### src/rtl/multicycle_sequencer_pkg.sv
// Shared definitions for the RISC-KGP multi-cycle sequencer: state encoding,
// default parameter values and the instruction opcode map.
package multicycle_sequencer_pkg;

    // Debug-visible state encoding; the numeric values are part of the interface.
    typedef enum logic [2:0] {
        ST_IDLE   = 3'd0,
        ST_FETCH  = 3'd1,
        ST_DECODE = 3'd2,
        ST_EXEC   = 3'd3,
        ST_MEM    = 3'd4,
        ST_WB     = 3'd5,
        ST_HALT   = 3'd6,
        ST_FAULT  = 3'd7
    } seq_state_e;

    localparam int           DEF_CNT_W       = 32;
    localparam int           DEF_MEM_TIMEOUT = 15;
    localparam logic [4:0]   DEF_HALT_OPCODE = 5'd31;

    // Opcode map, IR[31:27]
    localparam logic [4:0] OP_ALU   = 5'd0;
    localparam logic [4:0] OP_ADDI  = 5'd1;
    localparam logic [4:0] OP_LW    = 5'd2;
    localparam logic [4:0] OP_SW    = 5'd3;
    localparam logic [4:0] OP_COMPI = 5'd4;
    localparam logic [4:0] OP_SHIFT = 5'd5;
    localparam logic [4:0] OP_BR    = 5'd6;
    localparam logic [4:0] OP_BRC   = 5'd7;
    localparam logic [4:0] OP_JR    = 5'd8;
    localparam logic [4:0] OP_BAL   = 5'd9;

    // States in which the sequencer is waiting on a memory acknowledge.
    function automatic logic is_wait_state(input seq_state_e s);
        return (s == ST_FETCH) || (s == ST_MEM);
    endfunction

endpackage

### src/rtl/multicycle_sequencer_wait_timer.sv
// Memory-acknowledge wait timer. Counts cycles spent waiting without an
// acknowledge; o_expired is high once MEM_TIMEOUT such cycles have elapsed.
module multicycle_sequencer_wait_timer #(
    parameter int MEM_TIMEOUT = 15
) (
    input  logic i_clk,
    input  logic i_rst_n,
    input  logic i_clear,
    input  logic i_tick,
    output logic o_expired
);

    localparam int TW = $clog2(MEM_TIMEOUT + 1);

    logic [TW-1:0] r_count;

    assign o_expired = (r_count == TW'(MEM_TIMEOUT));

    // Count unacknowledged wait cycles; saturate at the limit, restart on clear.
    always_ff @(posedge i_clk or negedge i_rst_n) begin
        if (!i_rst_n) begin
            r_count <= '0;
        end else if (i_clear) begin
            r_count <= '0;
        end else if (i_tick && !o_expired) begin
            r_count <= r_count + TW'(1);
        end
    end

endmodule

### src/rtl/multicycle_sequencer.sv
// Multi-cycle sequencer for the RISC-KGP datapath. Steps each instruction
// through FETCH/DECODE/EXEC/MEM/WB, gates IR load, PC commit, memory requests
// and register-file writes, counts retirements and supports halt/resume.
// A memory that fails to acknowledge within MEM_TIMEOUT wait cycles, or a
// decode asking for both read and write, parks the sequencer in FAULT until reset.
// Handshake: a request is held high every cycle until the matching ack is
// sampled high on a rising edge; the ack cycle itself completes the access.
module multicycle_sequencer
    import multicycle_sequencer_pkg::*;
#(
    parameter int         CNT_W       = DEF_CNT_W,
    parameter int         MEM_TIMEOUT = DEF_MEM_TIMEOUT,
    parameter logic [4:0] HALT_OPCODE = DEF_HALT_OPCODE
) (
    input  logic             clk,
    input  logic             rst,
    input  logic             start,
    input  logic             halt_req,
    input  logic [4:0]       opCode,
    input  logic             dec_mem_read,
    input  logic             dec_mem_write,
    input  logic             dec_reg_write,
    input  logic             imem_ack,
    input  logic             dmem_ack,
    output logic             imem_req,
    output logic             ir_load,
    output logic             dmem_rd_req,
    output logic             dmem_wr_req,
    output logic             rf_we,
    output logic             pc_write,
    output logic             busy,
    output logic             fault,
    output logic [2:0]       state,
    output logic [CNT_W-1:0] instr_count
);

    seq_state_e       r_state;
    logic [CNT_W-1:0] r_instr_count;
    logic             r_halt_pend;

    logic       w_wait_state;
    logic       w_ack;
    logic       w_expired;
    logic       w_busy;
    logic       w_retire;
    seq_state_e w_after_retire;

    assign w_wait_state = is_wait_state(r_state);
    assign w_ack        = (r_state == ST_FETCH) ? imem_ack : dmem_ack;
    assign w_busy       = (r_state == ST_FETCH) || (r_state == ST_DECODE) ||
                          (r_state == ST_EXEC)  || (r_state == ST_MEM)    ||
                          (r_state == ST_WB);

    // Retirement: WB, a no-memory no-writeback instruction in EXEC, or a store on its ack.
    assign w_retire = (r_state == ST_WB) ||
                      ((r_state == ST_EXEC) && !dec_mem_read && !dec_mem_write && !dec_reg_write) ||
                      ((r_state == ST_MEM) && dmem_ack && dec_mem_write && !dec_mem_read);

    assign w_after_retire = (halt_req || r_halt_pend) ? ST_HALT : ST_FETCH;

    multicycle_sequencer_wait_timer #(
        .MEM_TIMEOUT (MEM_TIMEOUT)
    ) u_wait_timer (
        .i_clk     (clk),
        .i_rst_n   (rst),
        .i_clear   (!w_wait_state || w_ack),
        .i_tick    (w_wait_state && !w_ack),
        .o_expired (w_expired)
    );

    // Output decode from current state and the handshake/decoder inputs.
    always_comb begin
        imem_req    = (r_state == ST_FETCH);
        ir_load     = (r_state == ST_FETCH) && imem_ack;
        dmem_rd_req = (r_state == ST_MEM) && dec_mem_read;
        dmem_wr_req = (r_state == ST_MEM) && dec_mem_write;
        rf_we       = (r_state == ST_WB);
        pc_write    = w_retire;
        busy        = w_busy;
        fault       = (r_state == ST_FAULT);
    end

    assign state       = r_state;
    assign instr_count = r_instr_count;

    // Sequencer FSM, retired-instruction counter and pending-halt flag.
    always_ff @(posedge clk or negedge rst) begin
        if (!rst) begin
            r_state       <= ST_IDLE;
            r_instr_count <= '0;
            r_halt_pend   <= 1'b0;
        end else begin
            if (w_retire) begin
                r_instr_count <= r_instr_count + CNT_W'(1);
            end
            // A halt request seen mid-instruction is remembered until it retires.
            if (w_retire || !w_busy) begin
                r_halt_pend <= 1'b0;
            end else if (halt_req) begin
                r_halt_pend <= 1'b1;
            end

            unique case (r_state)
                ST_IDLE: begin
                    if (start) r_state <= ST_FETCH;
                end
                ST_FETCH: begin
                    if (imem_ack)       r_state <= ST_DECODE;
                    else if (w_expired) r_state <= ST_FAULT;
                end
                ST_DECODE: begin
                    r_state <= (opCode == HALT_OPCODE) ? ST_HALT : ST_EXEC;
                end
                ST_EXEC: begin
                    if (dec_mem_read && dec_mem_write)      r_state <= ST_FAULT;
                    else if (dec_mem_read || dec_mem_write) r_state <= ST_MEM;
                    else if (dec_reg_write)                 r_state <= ST_WB;
                    else                                    r_state <= w_after_retire;
                end
                ST_MEM: begin
                    if (dmem_ack)       r_state <= dec_mem_read ? ST_WB : w_after_retire;
                    else if (w_expired) r_state <= ST_FAULT;
                end
                ST_WB: begin
                    r_state <= w_after_retire;
                end
                ST_HALT: begin
                    if (start) r_state <= ST_FETCH;
                end
                ST_FAULT: begin
                    r_state <= ST_FAULT;
                end
                default: begin
                    r_state <= ST_FAULT;
                end
            endcase
        end
    end

endmodule

### config.mk
export PLATFORM = ihp-sg13g2
export DESIGN_NAME = multicycle_sequencer
export DESIGN_NICKNAME = d
export VERILOG_FILES = /design/src/rtl/multicycle_sequencer_pkg.sv /design/src/rtl/multicycle_sequencer_wait_timer.sv /design/src/rtl/multicycle_sequencer.sv
export SDC_FILE = /design/constraint.sdc
export NUM_CORES = 1
export LEC_CHECK = 0
export ABC_CLOCK_PERIOD_IN_PS = 1390
export BUFFER_PORTS_ARGS = -buffer_cell sg13g2_buf_2
export CORE_ASPECT_RATIO = 1.75
export CORE_MARGIN = 18
export CORE_UTILIZATION = 54
export CTS_CLUSTER_DIAMETER = 80
export DETAILED_ROUTE_END_ITERATION = 12
export PLACE_DENSITY_LB_ADDON = 0.12
export SYNTH_ARGS = -nofsm -noshare
export SYNTH_HDL_FRONTEND = slang
export SYNTH_SLANG_ARGS = --single-unit
### constraint.sdc
create_clock -name clk -period 1.39 [get_ports clk]
set_input_delay 0.3475 -clock clk [delete_from_list [all_inputs] [get_ports clk]]
set_output_delay 0.3475 -clock clk [all_outputs]
set_load 0.01 [all_outputs]
## After elaboration in Yosys (flattened, before gate mapping)

Index checks and enable logic that the tools add are counted.

| storage, ports and cells | value |
|---|---|
| register bits | 40 |
| logic and storage cells | 66 |

| operators by class | value |
|---|---|
| add/sub/neg operators | 2 |
| equality and inequality tests | 10 |
| mux-type cells | 16 |
| reductions and logical operators | 34 |

Operators with widths:

| cell | number |
|---|---|
| $add 32x1->32 const B | 1 |
| $mux 3 | 10 |
| $pmux 3 s7 | 1 |
| $eq 3x3->1 const B | 4 |
| $logic_and 1x1->1 | 12 |
| $logic_or 1x1->1 | 11 |
| $mux 4 | 2 |
| $logic_not 1->1 | 7 |
| $eq 3x2->1 const B | 2 |
| $eq 5x5->1 const B | 1 |
| $add 4x1->4 const B | 1 |
| $eq 4x4->1 const B | 1 |
| $reduce_bool 2->1 | 2 |
| $eq 3x1->1 const B | 1 |
| $logic_not 3->1 | 1 |
| $mux 1 | 3 |
| $ne 2x1->1 const B | 1 |
| $reduce_or 2->1 | 1 |

## Depth between registers and ports, before layout

Gate-level depths: netlist of the first run.

| depth | value |
|---|---|
| word-level depth | 8 |
| depth in mapped cells | 7 |

## Hierarchy

Synthesis of the first run repeated with hierarchy kept, for this count alone.

| unflattened totals | value |
|---|---|
| cells, all modules | 223 |
| area total of the unflattened synthesis | 3870.1 um2 |

By module, submodules not included:

| module | times used | cells each | area an instance (um2) | sequential area each (um2) |
|---|---|---|---|---|
| multicycle_sequencer | 1 | 202 | 3512.6 | 1763.6 |
| multicycle_sequencer_wait_timer | 1 | 21 | 357.4 | 196.0 |

## Worst setup path before layout of the first run

Ideal clock, no wire load.

| timing | value |
|---|---|
| path kind | input-to-reg |
| start | input port dec_mem_read |
| end | register r_instr_count[28], in the netlist instr_count[28] |
| setup time | 124 ps |
| arrival time | 1192 ps |
| required time | 1266 ps |
| slack | 75 ps |
| cell stages on the path | 6 |
| path buffers | 1 |
| path through | nor3_2 -> nand4_1 -> a21oi_2 -> buf_2 -> nand4_1 -> xnor2_1 |

| between the ends | value |
|---|---|
| word-level cells in the longest chain between the ends | 6 |
| elaborated cells between the ends (all ways) | 7 |

Ends and longest elaborated chain:

| item | line | RTL |
|---|---|---|
| start, declared | multicycle_sequencer.sv:20 | `input logic dec_mem_read,` |
| $logic_not 1->1 (*) | multicycle_sequencer.sv:56, multicycle_sequencer.sv:57 |  |
| $logic_and 1x1->1 (3 in a row) | multicycle_sequencer.sv:56 | `((r_state == ST_EXEC) && !dec_mem_read && !dec_mem_write && !dec_reg_write) \|\|` |
| $logic_or 1x1->1 | multicycle_sequencer.sv:55 | `assign w_retire = (r_state == ST_WB) \|\|` |
| $logic_or 1x1->1 (*) | multicycle_sequencer.sv:56 |  |
| end signal, assigned | multicycle_sequencer.sv:94 | `r_instr_count <= r_instr_count + CNT_W'(1);` |
| end, declared | multicycle_sequencer.sv:38 | `logic [CNT_W-1:0] r_instr_count;` |

Every way passes the cells marked *; elsewhere a longest branch is shown, timed or not.
A chain may end at the register's enable or synchronous reset.

## Worst setup path in the final report of the first run

| timing | value |
|---|---|
| start | register r_state[1], in the netlist state[1] |
| end | output port pc_write |

| between the ends | value |
|---|---|
| word-level cells in the longest chain between the ends | 6 |
| elaborated cells between the ends (all ways) | 11 |

Ends and longest elaborated chain:

| item | line | RTL |
|---|---|---|
| start, declared | multicycle_sequencer.sv:37 | `seq_state_e r_state;` |
| start signal, assigned | multicycle_sequencer.sv:112 | `r_state <= (opCode == HALT_OPCODE) ? ST_HALT : ST_EXEC;` |
| start signal, assigned | multicycle_sequencer.sv:118 | `else r_state <= w_after_retire;` |
| start signal, assigned | multicycle_sequencer.sv:121 | `if (dmem_ack) r_state <= dec_mem_read ? ST_WB : w_after_retire;` |
| $eq 3x2->1 | multicycle_sequencer.sv:56 |  |
| $logic_and 1x1->1 (3 in a row) | multicycle_sequencer.sv:56 |  |
| $logic_or 1x1->1 | multicycle_sequencer.sv:55 |  |
| $logic_or 1x1->1 (*) | multicycle_sequencer.sv:56 |  |
| end, declared | multicycle_sequencer.sv:30 | `output logic pc_write,` |

Marked as above.

==> impl_summary.log, run 1 <==
INFO  metric worst_hold_path_depth = 1
INFO  metric h-tree-depth = 3
INFO  metric antenna_violating_nets_post_route = 0
INFO  metric core = around 7000 sq um
INFO  metric ys.flop_type = sg13g2_dfrbpq_1
INFO  metric ctsRootBufferMaster = sg13g2_buf_4
INFO  metric period_share = about 95%
INFO  metric route.detailed.drc = 0
INFO  metric synth_seq_cells = 40
INFO  metric startpoint_type = flop
INFO  metric finClkSkew = 5.94 ps
INFO  metric worst_hold_startpoint = instr_count[4]$_DFFE_PN0P_
INFO  metric syn_area_per_cell = 17.4 sq um
INFO  metric fmax = around 760 MHz
INFO  metric metal3_wirelength = 2840 microns
INFO  metric dr.first_iter.drc_count = between 150 and 200
INFO  metric fin_crit = 1320 ps
INFO  metric worst_path_largest_cell_delay = ~220 ps
INFO  metric detail_route.vias_per_cell = a little over 6
INFO  metric drv_cap = 0
INFO  metric reg2reg_setup_slack = approximately 120 ps
INFO  metric crit_chain = nand2b_2 -> a21o_1 -> buf_1 -> nand2_1 -> buf_2
INFO  metric worstPathArrival = slightly below 1000 ps
INFO  metric synthToLayoutAreaGrowth = 22.1%
INFO  metric maximum_number_of_pins_on_one_net_before_global_route_repair = 9
INFO  metric cp.required = approximately 1000 ps
INFO  metric globalRoute.busiestLayer = Metal2
INFO  metric routedWlPerCell = 24.2 microns
INFO  metric die_height = 148 microns
INFO  metric critical-path-top-delay-family = flip-flops
INFO  metric timing.critical_path.to_type = output pin
INFO  metric io_pins = 57
INFO  metric num_tap_cells = 0
INFO  metric worst-r2r-cell-count = 6
INFO  metric syn-num-nets = about 240
INFO  metric use_metal2 = 20.7%
INFO  metric place_congestion = 0.544
INFO  metric final_max_slew_viol_count = 0
INFO  metric syn-cell-area = just under 4000 sq um
INFO  metric number_of_max_fanout_violations_in_the_final_report = 0
INFO  metric critPathKind = reg -> out
INFO  metric routed-via-count = approximately 1900
INFO  metric route.final.wire_length = about 7700 microns
INFO  metric grt_pass1_vias = roughly 1900
INFO  metric final_hold_violating_endpoints = 0
INFO  metric grt.metal3_usage = 9.81%
INFO  metric grt_use_total = 7.61%
INFO  metric max_slew.worst_pin.slew = ~300 ps
INFO  metric worst_r2r_startpoint = instr_count[9]$_DFFE_PN0P_
INFO  metric fp.dieW = about 100 microns
INFO  metric rsz0062_at_grt = false
INFO  metric cts-buffers-inserted = 9
INFO  metric tritoncts = built
INFO  metric finalCoreUtilization = 68.1%
INFO  metric synth.distinct_cells = 28
INFO  metric placementRows = 29
INFO  metric first_pass_iters = 4
INFO  metric initial_standard_cell_utilization_of_the_core = a little under three fifths
INFO  metric min_to = instr_count[4]$_DFFE_PN0P_
INFO  metric routedLengthmetal2 = between 4000 and 5000 microns
INFO  metric clk_path_buf_depth = 2
INFO  metric post_route_cells_drive_above_1_share = approximately a quarter
INFO  metric power.total = between 3 and 4 mW
INFO  metric nNetsFinal = between 300 and 400
INFO  metric cp_num_buf_inv = 2
INFO  metric clk_latency_worst_skew_pair = between 200 and 250 ps
INFO  metric vdd_ir_drop_max = 6980 uV
INFO  metric place.port_buffers = 56
INFO  metric run_status = finished clean
INFO  metric clkSinkCount = 40
INFO  metric postSynthCellCount = 224
INFO  metric critical-path-slowest-cell = sg13g2_dfrbpq_2
INFO  metric worst_r2r_endpoint = instr_count[31]$_DFFE_PN0P_
INFO  metric metal4_length = 572 microns
INFO  metric pwr_density_cell = about 660 nW/um^2
INFO  metric max_slew_margin = around 88%
INFO  metric holdCritPathClass = reg -> reg
INFO  metric yosysWarnings = 1
INFO  metric number_of_failing_setup_endpoints_in_the_final_timing_report = 0
INFO  metric path_clk_slew = 40 ps
INFO  metric ys_seq_area_share = about half
INFO  metric worstPathMaxFanout = 7
INFO  metric postCtsHoldBufs = 0
INFO  metric leakagePower = approximately 160 nW
INFO  metric antenna_found_initial = 0
INFO  metric num_antenna_cells = 0
INFO  metric floorplan.die_area = between 10000 and 15000 sq um
INFO  metric grt_pass1_wl = around 12000 microns
INFO  metric grt_use_metal4 = under 10%
INFO  metric grt_overflow = 0
INFO  metric hpwl = around 6300 microns
==> report_power, final <==
part | internal, mW | switching, mW
combinational | 0.375 | 0.456
clock | 0.237 | 0.234
sequential | 1.76 | 0.106
==> routing by layer <==
metal / up-vias / share of wire [%]
Metal1: 1022 / -
Metal5: - / 0
Metal2: 833 / 56
Metal4: 0 / 7.4
Metal3: 78 / 37
==> per-stage QoR <==
step	setup TNS [ps]	cells	setup WS (ps)	area, sq um	hold WS, ps
3_3_place_gp	0	308	31.2	4610	270
3_5_place_dp	-31.4	308	-25.2	4610	283
4_1_cts	0	317	7.51	4740	294
5_1_grt	0	318	0.307	4760	313
2_1_floorplan	0	224	74.6	3900	280
6_report	0	318	73.3	4760	292
==> flip-flops by register name, summed over array words and instances (netlist names) <==
register	cells
u_wait_timer.r_count	4
r_halt_pend	1
instr_count	32
state	3
==> how the worst max path moves through the flow <==
stage,to,depth (start not counted),start
floorplan,instr_count[28]$_DFFE_PN0P_,6,dec_mem_read
global placement,instr_count[12]$_DFFE_PN0P_,7,dec_mem_read
detailed placement,instr_count[31]$_DFFE_PN0P_,7,dec_mem_read
CTS,dmem_wr_req,4,state[1]$_DFFE_PN0P_
global route,ir_load,5,state[2]$_DFFE_PN0P_
finish,pc_write,5,state[1]$_DFFE_PN0P_
==> kinds of logic after synthesis <==
| logic type | after synthesis | synth area share (%) |
|---|---|---|
| XOR/XNOR | 32 | 11.9 |
| AO/OA/AOI/OAI | 31 | 8.56 |
| buffers and inverters | 17 | 3.49 |
| flip-flops | 40 | 50.2 |
| AND/OR/NAND/NOR | 104 | 25.8 |
==> synthesized netlist by cell type, types with 3 or more instances <==
cell type        count  area share [%]
sg13g2_nand2_1      15             2.8
sg13g2_buf_1         5            0.93
sg13g2_and2_1       15             3.5
sg13g2_a221oi_1      6             2.2
sg13g2_and3_1        3            0.98
sg13g2_nand2b_1      4            0.93
sg13g2_dfrbpq_1     40              50
sg13g2_inv_1         8             1.1
sg13g2_nand4_1      17             4.7
sg13g2_nand3_1      15             3.5
sg13g2_o21ai_1       6             1.4
sg13g2_and4_1        9             3.3
sg13g2_xnor2_1      30              11
sg13g2_a21o_1        3            0.98
sg13g2_a21oi_1      13             3.0
sg13g2_or2_1         5             1.2
sg13g2_nor2_1       12             2.2
sg13g2_nor3_1        4            0.93
==> placed cells by master (no fill, tap or decap), types with 5 or more instances in the layout <==
cell type        Yosys  routed
sg13g2_or2_1         5       5
sg13g2_xnor2_1      30      30
sg13g2_inv_1         8       8
sg13g2_buf_2         2      62
sg13g2_a221oi_1      6       6
sg13g2_a21oi_1      13      13
sg13g2_nand4_1      17      17
sg13g2_nand3_1      15      15
sg13g2_nor2_1       12      11
sg13g2_buf_1         5      31
sg13g2_dfrbpq_1     40      38
sg13g2_nand2_1      15      15
sg13g2_o21ai_1       6       6
sg13g2_buf_4         1       9
sg13g2_and2_1       15      15
sg13g2_and4_1        9       9
==> cell type report <==
cell class,count,area (sq um)
clock buffer,9,131
fill,365,2240
inverter,8,43.5
multi-input combinational,167,1810
sequential,40,1960
timing repair buffer,94,811
==> what timing repair did <==
action | CTS | global route
endpoints found under the setup margin | 0 | 5
setup buffers | 0 | 1
gates resized for setup | 0 | 4
Note: power is estimated with default switching activity, not from simulation.
==> inputs of run 2 (changes only) <==
Settings changed: CORE_UTILIZATION 54 to 50, TNS_END_PERCENT from default to 50.
==> impl_summary.log, run 2 (synthesized netlist as in run 1, its figures left out) <==
INFO  metric dr.first_iter.drc_count = 114 (was 179)
INFO  metric grt_overflow = 0 (unchanged)
INFO  metric worst_r2r_endpoint = instr_count[31]$_DFFE_PN0P_ (unchanged)
INFO  metric dpl_worst_slack = -0.549 ps (was -25.2 ps)
INFO  metric grt_pass1_wl = 12600 microns (was 12100 microns)
INFO  metric layout_commonest_cell = sg13g2_buf_2 (unchanged)
INFO  metric vdd_ir_drop_max = 9200 uV (was 6980 uV)
INFO  metric nNetsFinal = 329 (was 334)
INFO  metric antenna_found_initial = 0 (unchanged)
INFO  metric critPathKind = in -> out (was reg -> out)
INFO  metric period_share = 93.0% (was 94.7%)
INFO  metric core = 7510 sq um (was 7000 sq um)
INFO  metric route.final.wire_length = 7710 microns (was 7680 microns)
INFO  metric fmax = 773 MHz (was 760 MHz)
INFO  metric final_max_slew_viol_count = 0 (unchanged)
INFO  metric io_pins = 57 (unchanged)
INFO  metric h-tree-depth = 3 (unchanged)
INFO  metric number_of_max_fanout_violations_in_the_final_report = 0 (unchanged)
INFO  metric pwr_density_cell = 670 nW/um^2 (was 665 nW/um^2)
INFO  metric maximum_number_of_pins_on_one_net_before_global_route_repair = 9 (unchanged)
INFO  metric max_reg_flops = 32 (unchanged)
INFO  metric clk_path_buf_depth = 2 (unchanged)
INFO  metric clk_latency_worst_skew_pair = 230 ps (was 220 ps)
INFO  metric metal3_wirelength = 2970 microns (was 2840 microns)
INFO  metric tritoncts = built (unchanged)
INFO  metric clkSinkCount = 40 (unchanged)
INFO  metric holdCritPathClass = reg -> reg (unchanged)
INFO  metric place_congestion = 0.506 (was 0.544)
INFO  metric die_height = 153 microns (was 148 microns)
INFO  metric num_antenna_cells = 0 (unchanged)
INFO  metric max_slew_margin = 87.4% (was 88.1%)
INFO  metric worst-r2r-cell-count = 6 (unchanged)
INFO  metric grt_use_total = 7.34% (was 7.61%)
INFO  metric timing.critical_path.to_type = output pin (unchanged)
INFO  metric worst_r2r_startpoint = instr_count[9]$_DFFE_PN0P_ (unchanged)
INFO  metric worstPathArrival = 950 ps (was 970 ps)
INFO  metric hpwl = 6220 microns (was 6340 microns)
INFO  metric finalCoreUtilization = 62.9% (was 68.1%)
INFO  metric floorplan.die_area = 15700 sq um (was 14900 sq um)
INFO  metric timing.critical_path.from = dec_mem_read (was state[1]$_DFFE_PN0P_)
INFO  metric number_of_failing_setup_endpoints_in_the_final_timing_report = 0 (unchanged)
INFO  metric routedLengthmetal2 = 4490 microns (was 4270 microns)
INFO  metric cp.required = 1040 ps (about the same)
INFO  metric leakagePower = 191 nW (was 161 nW)
INFO  metric initial_standard_cell_utilization_of_the_core = 51.9% (was 55.7%)
INFO  metric power.total = 3.17 mW (about the same)
INFO  metric run_status = finished clean (unchanged)
INFO  metric path_clk_slew = 40 ps (about the same)
INFO  metric metal4_length = 251 microns (was 572 microns)
INFO  metric crit_end = pc_write (unchanged)
INFO  metric routed-via-count = 1859 (was 1933)
INFO  metric max_slew.worst_pin.slew = 316 ps (was 299 ps)
INFO  metric antenna_violating_nets_post_route = 0 (unchanged)
INFO  metric first_pass_iters = 4 (unchanged)
INFO  metric place.port_buffers = 56 (unchanged)
INFO  metric drv_cap = 0 (unchanged)
INFO  metric num_tap_cells = 0 (unchanged)
INFO  metric route.detailed.drc = 0 (unchanged)
INFO  metric detail_route.vias_per_cell = 5.94 (was 6.08)
INFO  metric grt_pass1_vias = 1951 (was 1867)
INFO  metric layout.cells.most_common_list = sg13g2_buf_2 (63), sg13g2_dfrbpq_1 (37), sg13g2_xnor2_1 (30) (was sg13g2_buf_2 (62), sg13g2_dfrbpq_1 (38), sg13g2_buf_1 (31))
INFO  metric final_hold_violating_endpoints = 0 (unchanged)
INFO  metric finClkSkew = 4.71 ps (was 5.94 ps)
INFO  metric worstPathMaxFanout = 4 (was 7)
INFO  metric fp.dieW = 103 microns (was 100 microns)
INFO  metric ctsRootBufferMaster = sg13g2_buf_4 (unchanged)
INFO  metric worst_hold_slack = 280 ps (was 292 ps)
INFO  metric synthToLayoutAreaGrowth = 21.1% (was 22.1%)
INFO  metric fin_crit = 1290 ps (was 1320 ps)
INFO  metric startpoint_type = primary input (was flop)
INFO  metric rsz0062_at_grt = false (unchanged)
INFO  metric routedWlPerCell = 24.6 microns (was 24.2 microns)
INFO  metric reg2reg_setup_slack = 100 ps (was 120 ps)
INFO  metric post_route_cells_drive_above_1_share = 26.2% (was 24.8%)
INFO  metric timing.final.ws_setup = 97.1 ps (was 73.3 ps)
INFO  metric cts-buffers-inserted = 9 (unchanged)
INFO  metric placementRows = 30 (was 29)
==> run 2: worst min-delay path by stage <==
stage	start	end	slack (ps)	cells after the start
after floorplan	u_wait_timer.r_count[3]$_DFFE_PN0P_	u_wait_timer.r_count[3]$_DFFE_PN0P_	280	2
after global routing	rst	state[2]$_DFFE_PN0P_	270	1
after CTS	rst	state[2]$_DFFE_PN0P_	280	1
final	instr_count[31]$_DFFE_PN0P_	instr_count[31]$_DFFE_PN0P_	280	1
after detailed placement	instr_count[31]$_DFFE_PN0P_	instr_count[31]$_DFFE_PN0P_	280	1
after global placement	instr_count[31]$_DFFE_PN0P_	instr_count[31]$_DFFE_PN0P_	270	1
==> run 2: what timing repair did <==
| item | CTS | global route |
|---|---|---|
| endpoints found under the hold margin | 0 | 0 |
| resized for setup | 0 | 9 |
| setup buffers | 0 | 0 |
| hold buffers | 0 | 0 |
| endpoints found under the setup margin | 0 | 7 |
==> run 2: area by class of cell <==
class                   instances  area (sq um)
fillers                       433          2790
flip-flops and latches         40          1970
repair buffers                 89           767
clock buffers                   9           131
multi-input cells             167          1820
inverters                       8          43.5
==> run 2: layer usage <==
layer | share of wire (%) | vias up | global-route usage [%]
Metal5 | 0 | - | 0
Metal4 | 3.3 | 0 | 0.404
Metal3 | 38 | 29 | 9.35
Metal2 | 58 | 823 | 21.3
Metal1 | - | 1007 | -
==> run 2: through the flow <==
stage	instance area, sq um	cells	setup TNS, ps
floorplan	3900	224	0
global placement	4570	304	0
detailed placement	4570	304	-0.549
CTS	4700	313	0
global route	4720	313	0
finish	4720	313	0
==> run 2: critical path, cell delays in order <==
cell            delay, ps
sg13g2_buf_2           70
sg13g2_nor3_2         100
sg13g2_nand4_1        170
sg13g2_buf_1          120
sg13g2_nand2_2         50
sg13g2_buf_2           90
==> run 2: report_power, final <==
part	total (mW)	internal [mW]	switching [mW]
Sequential	1.86	1.76	0.102
Combinational	0.830	0.371	0.459
Clock	0.473	0.237	0.236
==> inputs of run 3 (changes only) <==
Settings changed: CORE_MARGIN 18 to default, MAX_ROUTING_LAYER from default to Metal4.
==> impl_summary.log, run 3 (synthesized netlist as in run 1, its figures left out) <==
INFO  metric timing.critical_path.to_type = output pin (unchanged)
INFO  metric cts_setup_buffers = 0 (unchanged)
INFO  metric grt.metal3_usage = 9.47% (was 9.35%)
INFO  metric use_metal2 = 20.9% (was 21.3%)
INFO  metric path_clk_slew = 40 ps (about the same)
INFO  metric grt_use_metal4 = 0.469% (was 0.404%)
INFO  metric cp.required = 1040 ps (about the same)
INFO  metric holdCritPathClass = reg -> reg (unchanged)
INFO  metric synthToLayoutAreaGrowth = 20.3% (was 21.1%)
INFO  metric final_max_slew_viol_count = 0 (unchanged)
INFO  metric timing.final.ws_setup = 64.7 ps (was 97.1 ps)
INFO  metric max_slew.worst_pin.slew = 313 ps (was 316 ps)
INFO  metric initial_standard_cell_utilization_of_the_core = 51.9% (unchanged)
INFO  metric clk_latency_worst_skew_pair = 220 ps (was 230 ps)
INFO  metric antenna_found_initial = 0 (unchanged)
INFO  metric cts-buffers-inserted = 9 (unchanged)
INFO  metric num_tap_cells = 0 (unchanged)
INFO  metric grt_use_total = 10.2% (was 7.34%)
INFO  metric ctsRootBufferMaster = sg13g2_buf_4 (unchanged)
INFO  metric worst_r2r_startpoint = instr_count[9]$_DFFE_PN0P_ (unchanged)
INFO  metric place_congestion = 0.635 (was 0.506)
INFO  metric crit_chain = buf_2 -> or2_1 -> nor2_1 -> a21oi_1 -> buf_2 (was buf_2 -> nor3_2 -> nand4_1 -> buf_1 -> nand2_2 -> buf_2)
INFO  metric fin_crit = 1330 ps (was 1290 ps)
INFO  metric numPlacedInstances = 302 (was 304)
INFO  metric first_pass_iters = 4 (unchanged)
INFO  metric min_to = instr_count[31]$_DFFE_PN0P_ (unchanged)
INFO  metric place.port_buffers = 56 (unchanged)
INFO  metric worst-r2r-cell-count = 6 (unchanged)
INFO  metric run_status = finished clean (unchanged)
INFO  metric grt_overflow = 0 (unchanged)
INFO  metric max_slew_margin = 87.5% (was 87.4%)
INFO  metric leakagePower = 198 nW (was 191 nW)
INFO  metric startpoint_type = flop (was primary input)
INFO  metric antenna_violating_nets_post_route = 0 (unchanged)
INFO  metric pwr_density_cell = 672 nW/um^2 (was 670 nW/um^2)
INFO  metric worstPathMaxFanout = 8 (was 4)
INFO  metric h-tree-depth = 3 (unchanged)
INFO  metric core = 7510 sq um (unchanged)
INFO  metric worstPathArrival = 980 ps (was 950 ps)
INFO  metric seqCellArea = 1970 sq um (unchanged)
INFO  metric io_pins = 57 (unchanged)
INFO  metric dpl_worst_slack = -32.1 ps (was -0.549 ps)
INFO  metric number_of_max_fanout_violations_in_the_final_report = 0 (unchanged)
INFO  metric placementRows = 30 (unchanged)
INFO  metric critPathKind = reg -> out (was in -> out)
INFO  metric worst_hold_path_depth = 1 (unchanged)
INFO  metric worst_hold_startpoint = instr_count[31]$_DFFE_PN0P_ (unchanged)
INFO  metric max_reg_flops = 32 (unchanged)
INFO  metric final_cells = 311 (was 313)
INFO  metric clk_path_buf_depth = 2 (unchanged)
INFO  metric routedWlPerCell = 24.4 microns (was 24.6 microns)
INFO  metric die_height = 152 microns (was 153 microns)
INFO  metric route.detailed.drc = 0 (unchanged)
INFO  metric post_route_cells_drive_above_1_share = 25.4% (was 26.2%)
INFO  metric setup-tns-final = 0 ps (unchanged)
INFO  metric fp.dieW = 102 microns (was 103 microns)
INFO  metric finalCoreUtilization = 62.5% (was 62.9%)
INFO  metric clkSinkCount = 40 (unchanged)
INFO  metric tritoncts = built (unchanged)
INFO  metric layout_commonest_cell = sg13g2_buf_2 (unchanged)
INFO  metric grt_pass1_vias = 1909 (was 1951)
INFO  metric nNetsFinal = 327 (was 329)
INFO  metric num_antenna_cells = 0 (unchanged)
INFO  metric final_hold_violating_endpoints = 0 (unchanged)
INFO  metric drv_cap = 0 (unchanged)
INFO  metric hpwl = 6140 microns (was 6220 microns)
INFO  metric detail_route.vias_per_cell = 5.99 (was 5.94)
INFO  metric number_of_failing_setup_endpoints_in_the_final_timing_report = 0 (unchanged)
INFO  metric rsz0062_at_grt = true (was false)
INFO  metric routed-via-count = 1862 (was 1859)
INFO  metric fillerInstances = 409 (was 433)
INFO  metric worst_path_largest_cell_delay = 240 ps (was 170 ps)
INFO  metric critical-path-slowest-cell = sg13g2_dfrbpq_2 (was sg13g2_nand4_1)
INFO  metric worst_r2r_endpoint = instr_count[31]$_DFFE_PN0P_ (unchanged)
INFO  metric period_share = 95.3% (was 93.0%)
INFO  metric finClkSkew = 3.31 ps (was 4.71 ps)
INFO  metric layout.cells.most_common_list = sg13g2_buf_2 (62), sg13g2_dfrbpq_1 (37), sg13g2_xnor2_1 (30) (was sg13g2_buf_2 (63), sg13g2_dfrbpq_1 (37), sg13g2_xnor2_1 (30))
INFO  metric cpMostUsedCell = sg13g2_buf_2 (unchanged)
INFO  metric route.final.wire_length = 7570 microns (was 7710 microns)
INFO  metric reg2reg_setup_slack = 80 ps (was 100 ps)
INFO  metric grt_pass1_wl = 12400 microns (was 12600 microns)
INFO  metric fmax = 755 MHz (was 773 MHz)
INFO  metric globalRoute.busiestLayer = Metal2 (unchanged)
INFO  metric vdd_ir_drop_max = 5190 uV (was 9200 uV)
INFO  metric floorplan.die_area = 15500 sq um (was 15700 sq um)
INFO  metric maximum_number_of_pins_on_one_net_before_global_route_repair = 9 (unchanged)
INFO  metric worst_hold_slack = 283 ps (was 280 ps)
INFO  metric multi_input_comb_area = 1810 sq um (was 1820 sq um)
INFO  metric dr.first_iter.drc_count = 70 (was 114)
[run 3: cell count changes in the layout (fill, tap and decap cells not counted), sizes merged]
cell  previous run  this run
buf             98        96
[run 3: cell type report]
cell class | instances | share of cell area (%)
inverters | 8 | 0.966
clock buffers | 9 | 2.78
flip-flops and latches | 40 | 41.9
multi-input cells | 167 | 38.5
repair buffers | 87 | 15.8
[run 3: metrics by stage]
stage                     cell area, sq um  total power, mW
after floorplan                       3900             2.33
after global placement                4550             2.67
after CTS                             4690             3.17
after global routing                  4690             3.32
after detailed placement              4550             2.68
final                                 4690             3.15
[run 3: worst max-delay path by stage]
| stage | from | endpoint | slack [ps] | cells after the start |
|---|---|---|---|---|
| 2_1_floorplan | dec_mem_read | instr_count[28]$_DFFE_PN0P_ | 70 | 6 |
| 3_3_place_gp | dec_mem_read | instr_count[29]$_DFFE_PN0P_ | -2 | 7 |
| 3_5_place_dp | dec_mem_read | instr_count[10]$_DFFE_PN0P_ | -30 | 7 |
| 4_1_cts | state[0]$_DFFE_PN0P_ | ir_load | 20 | 5 |
| 5_1_grt | state[1]$_DFFE_PN0P_ | ir_load | -30 | 5 |
| 6_report | state[2]$_DFFE_PN0P_ | busy | 60 | 5 |
[run 3: per-layer routing]
layer   wire (microns)  part of all wire (%)  vias to the layer above
Metal1               -                     -                     1002
Metal4             275                   3.6                        0
Metal2            4400                    58                      825
Metal5               0                     0                        -
Metal3            2900                    38                       35
[run 3: timing repair]
item,in CTS,in global routing
endpoints found under the setup margin,4,3
gates resized for setup,5,1
hold buffers,0,0
[run 3: worst max-delay path: cells and delay by family, from the launching register on]
kind                   cells  cell delay (ps)
AO/OA/AOI/OAI              1               90
flip-flops                 1              240
AND/OR/NAND/NOR            2              180
buffers and inverters      2              250
[run 3: where the power goes]
group | switching [mW] | internal [mW]
clock network | 0.237 | 0.237
logic | 0.447 | 0.360
registers | 0.111 | 1.76
